$ cat src/rtl/dsp_result_packer.sv
`default_nettype none
// +----------------------------------------------------------------------------+
// | dsp_result_packer                                                          |
// | Tracks DSP_SLICE issues through a tag pipe, formats each P result          |
// | (shift/round/saturate) into an output FIFO; STALL returns credits.         |
// | Option macro: DSP_RESULT_ROUND_EN (round half toward +inf before shift).   |
// | Revision: 1.0 - initial release                                            |
// +----------------------------------------------------------------------------+
module dsp_result_packer #(
  parameter int W3      = 48,
  parameter int WOUT    = 18,
  parameter int SHIFT   = 0,
  parameter int LATENCY = 3,
  parameter int DEPTH   = 4
) (
  input  logic            CLK,
  input  logic            RST,
  input  logic            IN_VALID,
  output logic            STALL,
  input  logic [W3-1:0]   P_IN,
  output logic [WOUT-1:0] OUT_DATA,
  output logic            OUT_SAT,
  output logic            OUT_VALID,
  input  logic            OUT_READY,
  output logic [15:0]     SAT_CNT
);

  localparam int c_AW = $clog2(DEPTH);
  localparam int c_CW = $clog2(DEPTH + 1);
  localparam logic [c_CW-1:0] c_FULL = c_CW'(DEPTH);
  localparam logic signed [W3:0] c_MAX = {{(W3 + 2 - WOUT){1'b0}}, {(WOUT - 1){1'b1}}};
  localparam logic signed [W3:0] c_MIN = {{(W3 + 2 - WOUT){1'b1}}, {(WOUT - 1){1'b0}}};
`ifdef DSP_RESULT_ROUND_EN
  localparam int c_RND_SH = (SHIFT > 0) ? SHIFT - 1 : 0;
  localparam logic signed [W3:0] c_RND = (SHIFT > 0) ? ({{W3{1'b0}}, 1'b1} << c_RND_SH) : '0;
`else
  localparam logic signed [W3:0] c_RND = '0;
`endif

  logic [LATENCY-1:0] r_tag;
  logic [c_AW-1:0]    r_wptr;
  logic [c_AW-1:0]    r_rptr;
  logic [c_CW-1:0]    r_count;
  logic [15:0]        r_sat_cnt;
  logic [WOUT:0]      r_mem [DEPTH];

  logic [31:0]        w_inflight;
  logic [31:0]        w_used;
  logic signed [W3:0] w_x;
  logic signed [W3:0] w_y;
  logic [WOUT-1:0]    w_data;
  logic               w_sat;
  logic               w_push;
  logic               w_pop;

  // Every tag still in the pipe already owns a FIFO slot.
  always_comb begin
    w_inflight = '0;
    for (int k = 0; k < LATENCY; k++) begin
      w_inflight = w_inflight + 32'(r_tag[k]);
    end
  end

  assign w_used = 32'(r_count) + w_inflight;
  assign STALL  = (w_used >= 32'(DEPTH));

  // One guard bit of headroom keeps the rounding add from wrapping.
  assign w_x = $signed({P_IN[W3-1], P_IN}) + c_RND;
  assign w_y = w_x >>> SHIFT;

  always_comb begin
    w_sat  = 1'b0;
    w_data = w_y[WOUT-1:0];
    if (w_y > c_MAX) begin
      w_sat  = 1'b1;
      w_data = c_MAX[WOUT-1:0];
    end else if (w_y < c_MIN) begin
      w_sat  = 1'b1;
      w_data = c_MIN[WOUT-1:0];
    end
  end

  assign w_push = r_tag[LATENCY-1] && (r_count != c_FULL);
  assign w_pop  = (r_count != '0) && OUT_READY;

  always_ff @(posedge CLK or posedge RST) begin
    if (RST) begin
      r_tag     <= '0;
      r_wptr    <= '0;
      r_rptr    <= '0;
      r_count   <= '0;
      r_sat_cnt <= '0;
    end else begin
      r_tag[0] <= IN_VALID && !STALL;
      for (int k = 1; k < LATENCY; k++) begin
        r_tag[k] <= r_tag[k-1];
      end
      if (w_push) begin
        r_wptr <= r_wptr + c_AW'(1);
      end
      if (w_pop) begin
        r_rptr <= r_rptr + c_AW'(1);
      end
      if (w_push && !w_pop) begin
        r_count <= r_count + c_CW'(1);
      end else if (!w_push && w_pop) begin
        r_count <= r_count - c_CW'(1);
      end
      if (w_push && w_sat && (r_sat_cnt != 16'hFFFF)) begin
        r_sat_cnt <= r_sat_cnt + 16'd1;
      end
    end
  end

  always_ff @(posedge CLK) begin
    if (w_push) begin
      r_mem[r_wptr] <= {w_sat, w_data};
    end
  end

  assign OUT_VALID          = (r_count != '0);
  assign {OUT_SAT, OUT_DATA} = OUT_VALID ? r_mem[r_rptr] : '0;
  assign SAT_CNT            = r_sat_cnt;

endmodule
`default_nettype wire

$ cat config.mk
export PLATFORM = ihp-sg13g2
export DESIGN_NAME = dsp_result_packer
export DESIGN_NICKNAME = d
export VERILOG_FILES = /design/src/rtl/dsp_result_packer.sv
export SDC_FILE = /design/constraint.sdc
export NUM_CORES = 1
export LEC_CHECK = 0
export BUFFER_PORTS_ARGS = -buffer_cell sg13g2_buf_2
export CAP_MARGIN = 15
export CORE_MARGIN = 25
export CORE_UTILIZATION = 57
export DETAILED_ROUTE_END_ITERATION = 6
export PLACE_DENSITY = 0.95
export SLEW_MARGIN = 40
export SYNTH_ARGS = -nofsm -noshare
export SYNTH_HDL_FRONTEND = slang
export SYNTH_SLANG_ARGS = --single-unit
$ cat constraint.sdc
create_clock -name CLK -period 1.7 [get_ports CLK]
set_clock_uncertainty 0.1 [all_clocks]
set_input_delay 0.085 -clock CLK [delete_from_list [all_inputs] [get_ports CLK]]
set_output_delay 0.085 -clock CLK [all_outputs]
set_load 0.05 [all_outputs]
==> results of run 1 <==
[layer usage]
layer	GRT usage, %	routed length, um	vias to the layer above
Metal1	-	-	2114
Metal2	27.1	11900	2249
Metal3	12.9	8420	321
Metal4	1.80	2390	0
Metal5	0	0	-
[per-stage QoR]
stage / power [W] / instance area, um2 / std cells
floorplan: 0.00764 / 9670 / 552
global placement: 0.00847 / 10500 / 650
detailed placement: 0.00866 / 10500 / 650
CTS: 0.0101 / 11200 / 698
global route: 0.0106 / 11300 / 698
finish: 0.0102 / 11300 / 698
[cell usage after synthesis, drive strengths merged (8+ instances only)]
library cell	instances	area share, %
inv	14	0.83
nor3	8	0.79
nor4	9	1.8
o21ai	82	8.1
nand2	89	7.2
nor2b	21	2.1
mux4	19	7.9
nor2	25	2.7
xnor2	8	1.3
nand4	13	1.6
buf	33	4.2
or2	8	0.79
dfrbpq	102	55
[final cells by class]
| type | count | area share, % |
|---|---|---|
| tie cells | 76 | 4.89 |
| clock inverters | 10 | 0.483 |
| repair buffers | 152 | 13.4 |
| flip-flops and latches | 102 | 44.3 |
| clock buffers | 17 | 3.48 |
| multi-input cells | 327 | 32.7 |
| inverters | 14 | 0.676 |
[repair_timing]
item / CTS / global route
endpoints found under the setup margin: 0 / 27
gates resized for setup: 0 / 6
hold endpoints to repair: 77 / 0
hold buffers: 21 / 0
setup buffers: 0 / 0
[cells by family after synthesis]
| kind of cell | share of synthesized area (%) |
|---|---|
| and+or+nand+nor | 19.6 |
| DFF | 54.7 |
| AOI/OAI and AO/OA | 9.52 |
| buffers and inverters | 5.01 |
| muxes | 8.72 |
| xor gates and xnor gates | 2.38 |
| other | 0.0795 |
[critical path, delay by kind of cell (launching register included)]
kind / cells / cell delay, ps
AND/OR/NAND/NOR: 2 / 340
AO/OA/AOI/OAI: 2 / 280
buffers and inverters: 3 / 350
flip-flops: 1 / 240
multiplexers: 1 / 170
[state kept, by name, indices dropped and copies added, names as in the netlist]
signal and flops:
SAT_CNT 16, r_count 3, r_mem 76, r_rptr 2, r_tag 3, r_wptr 2
[report_power, final]
group / internal, W / total, W / switching, W
clock: 0.000729 / 0.00134 / 0.000606
sequential: 0.00465 / 0.00517 / 0.000512
combinational: 0.00149 / 0.00369 / 0.00220
total: 0.00688 / 0.0102 / 0.00331
[worst min path at each step]
stage / to / startpoint / cells past startpoint
after global placement: r_tag[1]$_DFF_PP0_ / r_tag[0]$_DFF_PP0_ / 0
after CTS: r_tag[1]$_DFF_PP0_ / r_tag[0]$_DFF_PP0_ / 0
after global routing: r_tag[1]$_DFF_PP0_ / r_tag[0]$_DFF_PP0_ / 0
final: r_tag[1]$_DFF_PP0_ / r_tag[0]$_DFF_PP0_ / 0
after floorplan: r_tag[0]$_DFF_PP0_ / IN_VALID / 1
after detailed placement: r_tag[1]$_DFF_PP0_ / r_tag[0]$_DFF_PP0_ / 0
==> results.cfg, run 1 <==
[setup_path]
crit_fanout = 6
slowest_stage = dfrbpq_1
slowest_delay_ps = 240
critPathArrivalTime_ps = 1730
crit_end = SAT_CNT[12]$_DFFE_PP0P_
startpoint = r_tag[2]$_DFF_PP0_
cp-start-kind = flip-flop
r2r_setup_slack_ps = 90
crit_required_ps = 1820
end_kind = flip-flop
path_common_cell = buf_2
crit_chain = inv_1 -> a21oi_1 -> buf_2 -> buf_2 -> and4_1 -> a22oi_1 -> nand3b_1 -> mux2_1
critPathKind = flip-flop to flip-flop
worstRegToRegCells = 8
rr_startpoint = r_tag[2]$_DFF_PP0_
rr_endpoint = SAT_CNT[12]$_DFFE_PP0P_

[yosys]
syn_area_um2 = 9130
yosysWarnings = 1
synth.yosys.seq_area_share_pct = 54.7
synth_area_per_cell_um2 = 19.1
ys_ff_latch = 102
ys_dominant_reg_cell = dfrbpq_1
syn_inst = 477
synth_cell_type_count = 34

[layout]
num-nets-final = 742
drive_gt1_share_pct = 21.1
final_cell_mix = 102 x dfrbpq_1, 95 x buf_2, 87 x nand2_1, 82 x o21ai_1, 76 x tiehi
area_growth_syn_to_layout_pct = 23.5
fillerInstances = 626
diodes = 0
regArea_um2 = 5000
multiInputGateArea_um2 = 3690
final_common_cell = dfrbpq_1
final_util_pct = 71.9

[floorplanning]
die_w_um = 177
io_pins = 89
fp.coreArea_um2 = 15700
start_util_pct = 58.2
std_cell_rows = 33
die-area_um2 = 31200
taps = 0
die-height_um = 177

[timing]
fmax_ghz = 0.620
drv_fanout = 1
setup_viol = 0
drv_slew = 0
period_minus_slack_ps = 1610
hold_ws_ps = 130
rsz0062_at_grt = no
setup_ws_ps = 88.0
tns_ps = 0
tightest_slew_ps = 327
hold_violations = 0
min_period_over_period_pct = 94.8
slew_headroom_pct = 87.0

[cts]
clk_pin_slew_ps = 40
cts_tree = built
htree_levels = 4
cts_made_buffers = 17
cts-root-buf = buf_4
cts_buffer_depth = 2
clock_latency_ps = 340
cts.sink_count = 102

[place]
portBuffers = 88
gp_congestion = 0.560
hpwl_mm = 15.3
dp_slack_ps = 106

[global_route]
overflow = 0
grt_max_degree = 17
grt_pass1_wl_mm = 34.8
grt_usage_pct = 9.96
grt_pass1_vias = 4657
antenna_found_initial = 0

[power]
cellPowerDensity_nw_per_um2 = 904
peakVddDrop_mv = 13.8
p_leak_nw = 365

[routing]
vias = 4684
viasPerCell = 6.71
routed_wl_mm = 22.7
drt-wirelength-per-cell_um = 32.6
first_pass_iters = 4
drc = 0
drtAntennaViolNets = 0
drt_iter0_markers = 368

[run_status]
status = complete, but fails checks
violations = fanout limit

[worst_hold_path]
min_path_type = flip-flop to flip-flop

[run]
maxCapViolCount = 0
(Power assumes the default switching activity.)
==> inputs of run 2 (changes only) <==
- ABC_AREA: unset -> 1
- PLACE_DENSITY: 0.95 -> 0.94
==> results.cfg, run 2 <==
[layout]
fillerInstances = 653
fin_area_um2 = 11600
num-nets-final = 856
multiInputGateArea_um2 = 3530
area_growth_syn_to_layout_pct = 25.9
regArea_um2 = 5010
final_common_cell = buf_2
largest_reg_flops = 76
largest-register = r_mem
diodes = 0
final_cell_mix = 101 x buf_2, 97 x dfrbpq_1, 93 x o21ai_1, 86 x inv_1, 86 x a21oi_1
drive_gt1_share_pct = 17.5

[floorplanning]
fp.coreArea_um2 = 15800
taps = 0
die-area_um2 = 31500
io_pins = 89
die-height_um = 177
die_w_um = 177
std_cell_rows = 33
start_util_pct = 58.5

[yosys]
synth.most_common_cell = dfrbpq_1
synth_cell_type_count = 25
synth_area_per_cell_um2 = 16.3
synth_top_cells_by_area = dfrbpq_1 54%, o21ai_1 9.1%, a21oi_1 8.4%
netlist.top_cell.by_area = dfrbpq_1
syn_area_um2 = 9250
synth_top_area_share_pct = 54.0
ys_dominant_reg_cell = dfrbpq_1
yosysWarnings = 1
syn_inst = 568
ys_ff_latch = 102
synth.yosys.seq_area_share_pct = 54.0
netlist_top_cells_count = 102 x dfrbpq_1, 93 x o21ai_1, 86 x a21oi_1

[setup_path]
end_kind = flip-flop
rr_startpoint = SAT_CNT[0]$_DFFE_PP0P_
r2r_setup_slack_ps = 50
path_common_cell = nor3_2
worstRegToRegCells = 12
crit_required_ps = 1820
crit_end = SAT_CNT[14]$_DFFE_PP0P_
startpoint = SAT_CNT[0]$_DFFE_PP0P_
crit_fanout = 7
critPathArrivalTime_ps = 1780
crit_chain = nand2_2 -> nor3_2 -> nand4_1 -> nor3_2 -> nand3_1 -> nor3_2 -> nand2b_2 -> nand2_2 -> buf_2 -> buf_8 -> nand2_1 -> nand2_1
cp-start-kind = flip-flop
slowest_stage = nand4_1
slowest_delay_ps = 200
rr_endpoint = SAT_CNT[14]$_DFFE_PP0P_
critPathKind = flip-flop to flip-flop
crit_buf_inv = 2
crit_family = simple AND/OR/NAND/NOR gates
critical_path_depth = 12

[global_route]
antenna_found_initial = 0
grt_usage_pct = 8.90
grt_pass1_vias = 4695
busiest_layer = Metal2
overflow = 0
grt_pass1_wl_mm = 31.9
globalRoutemetal3Util_pct = 12.7
grt_max_degree = 17
grt_util_metal2_pct = 23.8
gr-usage-metal4_pct = 0.372

[power]
intPower_w = 0.00662
cellPowerDensity_nw_per_um2 = 857
p_total_w = 0.00998
peakVddDrop_mv = 10.8
p_sw_share_pct = 33.7
seqPwrFrac_pct = 49.3
power_frac_comb_pct = 37.2
p_leak_nw = 345
p_clk_share_pct = 13.5
switchingPower_w = 0.00336

[place]
hpwl_mm = 15.9
gp_congestion = 0.573
place_area_um2 = 10800
portBuffers = 88

[timing]
tightest_slew_ps = 264
min_period_over_period_pct = 97.2
drv_slew = 0
setup_viol = 0
drv_fanout = 1
period_minus_slack_ps = 1650
fmax_ghz = 0.605
tns_ps = 0
rsz0062_at_grt = yes
slew_headroom_pct = 89.5
hold_violations = 0

[routing]
dr_wl_metal3_mm = 8.50
routed_wl_mm = 21.0
drc = 0
drt_iter0_markers = 324
viasPerCell = 5.92
wl_metal2_mm = 10.9
vias = 4837
first_pass_iters = 4
drtAntennaViolNets = 0
dr_wl_metal4_mm = 1.63
drt-wirelength-per-cell_um = 25.7

[cts]
cts.sink_count = 102
htree_levels = 4
cts_buffer_depth = 2
cts_made_buffers = 17
cts-root-buf = buf_4
cts_tree = built
clk_pin_slew_ps = 40
clock_latency_ps = 340

[run]
maxCapViolCount = 0

[run_status]
status = complete, but fails checks
violations = fanout limit

[worst_hold_path]
min_path_type = input port to flip-flop
run 2: metal layers:
layer,up-vias,share of wire (%)
Metal3,263,40
Metal1,2385,-
Metal5,-,0.12
Metal4,2,7.7
Metal2,2187,52
run 2: stage by stage:
step           util (%)  setup WS, ps  hold WS, ps  cells
2_1_floorplan         -         -43.8         75.1    643
3_3_place_gp       68.0           135          106    758
3_5_place_dp       68.0          5.71          117    758
4_1_cts            72.6          5.01         4.59    804
5_1_grt            73.7         -83.3         18.3    817
6_report           73.7          47.6         21.0    817
run 2: power by group through the flow:
stage	clock network (W)	registers [W]	logic [W]
after detailed placement	0	0.00496	0.00348
final	0.00135	0.00492	0.00371
after floorplan	0	0.00490	0.00247
after global placement	0	0.00490	0.00331
after CTS	0.00137	0.00493	0.00355
after global routing	0.00146	0.00499	0.00401
run 2: area by class of cell:
| type | instances | share of cell area (%) |
|---|---|---|
| Timing Repair Buffer | 175 | 14.1 |
| Multi-Input combinational cell | 352 | 30.3 |
| Sequential cell | 102 | 43.0 |
| Inverter | 80 | 3.80 |
| Clock buffer | 22 | 3.68 |
| Clock inverter | 10 | 0.467 |
| Tie cell | 76 | 4.74 |
run 2: worst min-delay path, stage by stage:
cell     delay [ps]
buf_2            60
inv_1            40
a21oi_1         140
nand2_1          60
o21ai_1          40
run 2: repair_timing:
action,4_1_cts,5_1_grt
setup buffers,0,13
resized for setup,3,23
hold endpoints to repair,26,0
pin swaps,0,5
hold buffers,14,0
endpoints found under the setup margin,6,72
run 2: worst min path at each step:
stage | startpoint | end | slack [ps] | cells after the start
floorplan | IN_VALID | r_tag[0]$_DFF_PP0_ | 80 | 1
global route | P_IN[2] | r_mem[1][2]$_DFFE_PP_ | 20 | 5
finish | P_IN[4] | r_mem[1][4]$_DFFE_PP_ | 20 | 5
detailed placement | r_tag[1]$_DFF_PP0_ | r_tag[2]$_DFF_PP0_ | 120 | 0
global placement | r_tag[1]$_DFF_PP0_ | r_tag[2]$_DFF_PP0_ | 110 | 0
CTS | P_IN[4] | r_mem[1][4]$_DFFE_PP_ | 5 | 5
run 2: cell families after synthesis:
logic type                count (synthesis)  share of synthesized area (%)
AOI/OAI and AO/OA                       181                           17.8
xor gates and xnor gates                 14                           2.20
buffers and inverters                   113                           8.06
DFF                                     102                           54.0
muxes                                    34                           6.67
other                                     1                         0.0784
and+or+nand+nor                         123                           11.2
==> inputs of run 3 (changes only) <==
- BUFFER_PORTS_ARGS: -buffer_cell sg13g2_buf_2 -> -buffer_cell sg13g2_buf_4
- CORE_UTILIZATION: 57 -> 40
- PLACE_DENSITY: 0.94 -> 0.73
==> results.cfg, run 3 (same netlist as run 2, synthesis figures left out) <==
[run_status]
status = complete, but fails checks
violations = fanout limit

[place]
portBuffers = 88
place_inst = 760
gp_congestion = 0.544
place_area_um2 = 11300
hpwl_mm = 15.4

[run]
maxCapViolCount = 0

[floorplanning]
die-height_um = 202
fp.coreArea_um2 = 22300
std_cell_rows = 39
die-area_um2 = 40800
die_w_um = 202
taps = 0
start_util_pct = 41.5
io_pins = 89

[routing]
first_pass_iters = 4
dr_wl_metal4_um = 886
drt_iter0_markers = 287
wl_metal2_mm = 10.9
drtAntennaViolNets = 0
drt-wirelength-per-cell_um = 24.9
routed_wl_mm = 20.0
top_layer = Metal4
viasPerCell = 5.57
dr_wl_metal3_mm = 8.21
drc = 0
vias = 4464

[setup_path]
crit_chain = nand2_2 -> nor3_2 -> nand4_1 -> nor3_2 -> nand3_1 -> nor3_2 -> nand2b_2 -> nand2_2 -> buf_4 -> nand2_1 -> o21ai_1
slowest_delay_ps = 220
path_common_cell = nor3_2
crit_required_ps = 1760
critPathArrivalTime_ps = 1640
end_kind = flip-flop
r2r_setup_slack_ps = 130
crit_fanout = 7
startpoint = SAT_CNT[1]$_DFFE_PP0P_
cp-start-kind = flip-flop
crit_family = simple AND/OR/NAND/NOR gates
slowest_stage = dfrbpq_2
critPathKind = flip-flop to flip-flop
crit_buf_inv = 1
rr_startpoint = SAT_CNT[1]$_DFFE_PP0P_

[global_route]
overflow = 0
grt_usage_pct = 6.63
grt_pass1_vias = 4670
antenna_found_initial = 0
grt_max_degree = 17
grt_pass1_wl_mm = 31.4

[layout]
final_util_pct = 55.0
diodes = 0
final_common_cell = dfrbpq_1
final_cell_mix = 98 x dfrbpq_1, 93 x o21ai_1, 92 x buf_4, 88 x inv_1, 86 x a21oi_1
num-nets-final = 840
drive_gt1_share_pct = 16.5
stdcell_count = 801
fin_area_um2 = 12300
area_growth_syn_to_layout_pct = 32.6
largest-register = r_mem
largest_reg_flops = 76

[power]
p_total_w = 0.0110
p_clk_share_pct = 19.8
intPower_w = 0.00753
peakVddDrop_mv = 17.0
seqPwrFrac_pct = 44.9
cellPowerDensity_nw_per_um2 = 894
switchingPower_w = 0.00343
power_frac_comb_pct = 35.2
p_leak_nw = 710
p_sw_share_pct = 31.3

[cts]
cts-root-buf = buf_8
cts_made_buffers = 17
clk_pin_slew_ps = 30
cts_tree = built
clock_latency_ps = 290
htree_levels = 4
cts.sink_count = 102
cts_buffer_depth = 2

[worst_hold_path]
min_path_type = input port to flip-flop
hp-start = P_IN[11]

[timing]
hold_violations = 0
tns_ps = 0
fmax_ghz = 0.635
slew_headroom_pct = 90.3
setup_viol = 0
drv_slew = 0
period_minus_slack_ps = 1570
min_period_over_period_pct = 92.6
drv_fanout = 1
rsz0062_at_grt = yes
tightest_slew_ps = 243
run 3: cell type report:
type,count,area (um2)
Clock inverter,10,54.4
Timing Repair Buffer,159,1930
Fill cell,1218,10000
Tie cell,76,552
Multi-Input combinational cell,352,3500
Clock buffer,22,786
Inverter,80,443
Sequential cell,102,5000
run 3: worst min-delay path, stage by stage:
cell and delay (ps):
buf_4 60, inv_1 30, a21oi_1 120, nand2_1 60, o21ai_1 40
run 3: power by group through the flow:
stage               clock [W]  sequential, W  combinational, W
CTS                   0.00221        0.00492           0.00383
global route          0.00230        0.00500           0.00421
detailed placement          0        0.00495           0.00377
global placement            0        0.00490           0.00368
floorplan                   0        0.00490           0.00247
finish                0.00217        0.00492           0.00386
run 3: timing repair:
action | in CTS | in global routing
setup buffers | 0 | 3
endpoints found under the hold margin | 12 | 0
hold buffers | 6 | 0
gates resized for setup | 0 | 13
endpoints found under the setup margin | 0 | 33
run 3: layer usage:
layer	up-vias	GRT usage, %
Metal5	-	0
Metal4	0	0.498
Metal3	131	9.83
Metal2	1976	17.0
Metal1	2357	-
run 3: stage by stage:
step | hold WS, ps | setup WS (ps)
3_3_place_gp | 109 | 189
3_5_place_dp | 114 | 102
4_1_cts | 2.88 | 20.5
6_report | 22.8 | 125
2_1_floorplan | 75.1 | -43.8
5_1_grt | 17.2 | -38.9
run 3: worst paths after layout:
path                                      endpoint  cells after the start
setup / recovery            SAT_CNT[2]$_DFFE_PP0P_                     11
hold / removal              r_mem[2][11]$_DFFE_PP_                      5
setup reg to reg            SAT_CNT[2]$_DFFE_PP0P_                     11
hold reg to reg                 r_tag[1]$_DFF_PP0_                      0
max in group asynchronous    r_wptr[1]$_DFFE_PP0P_                      4
min in group asynchronous  SAT_CNT[15]$_DFFE_PP0P_                      3
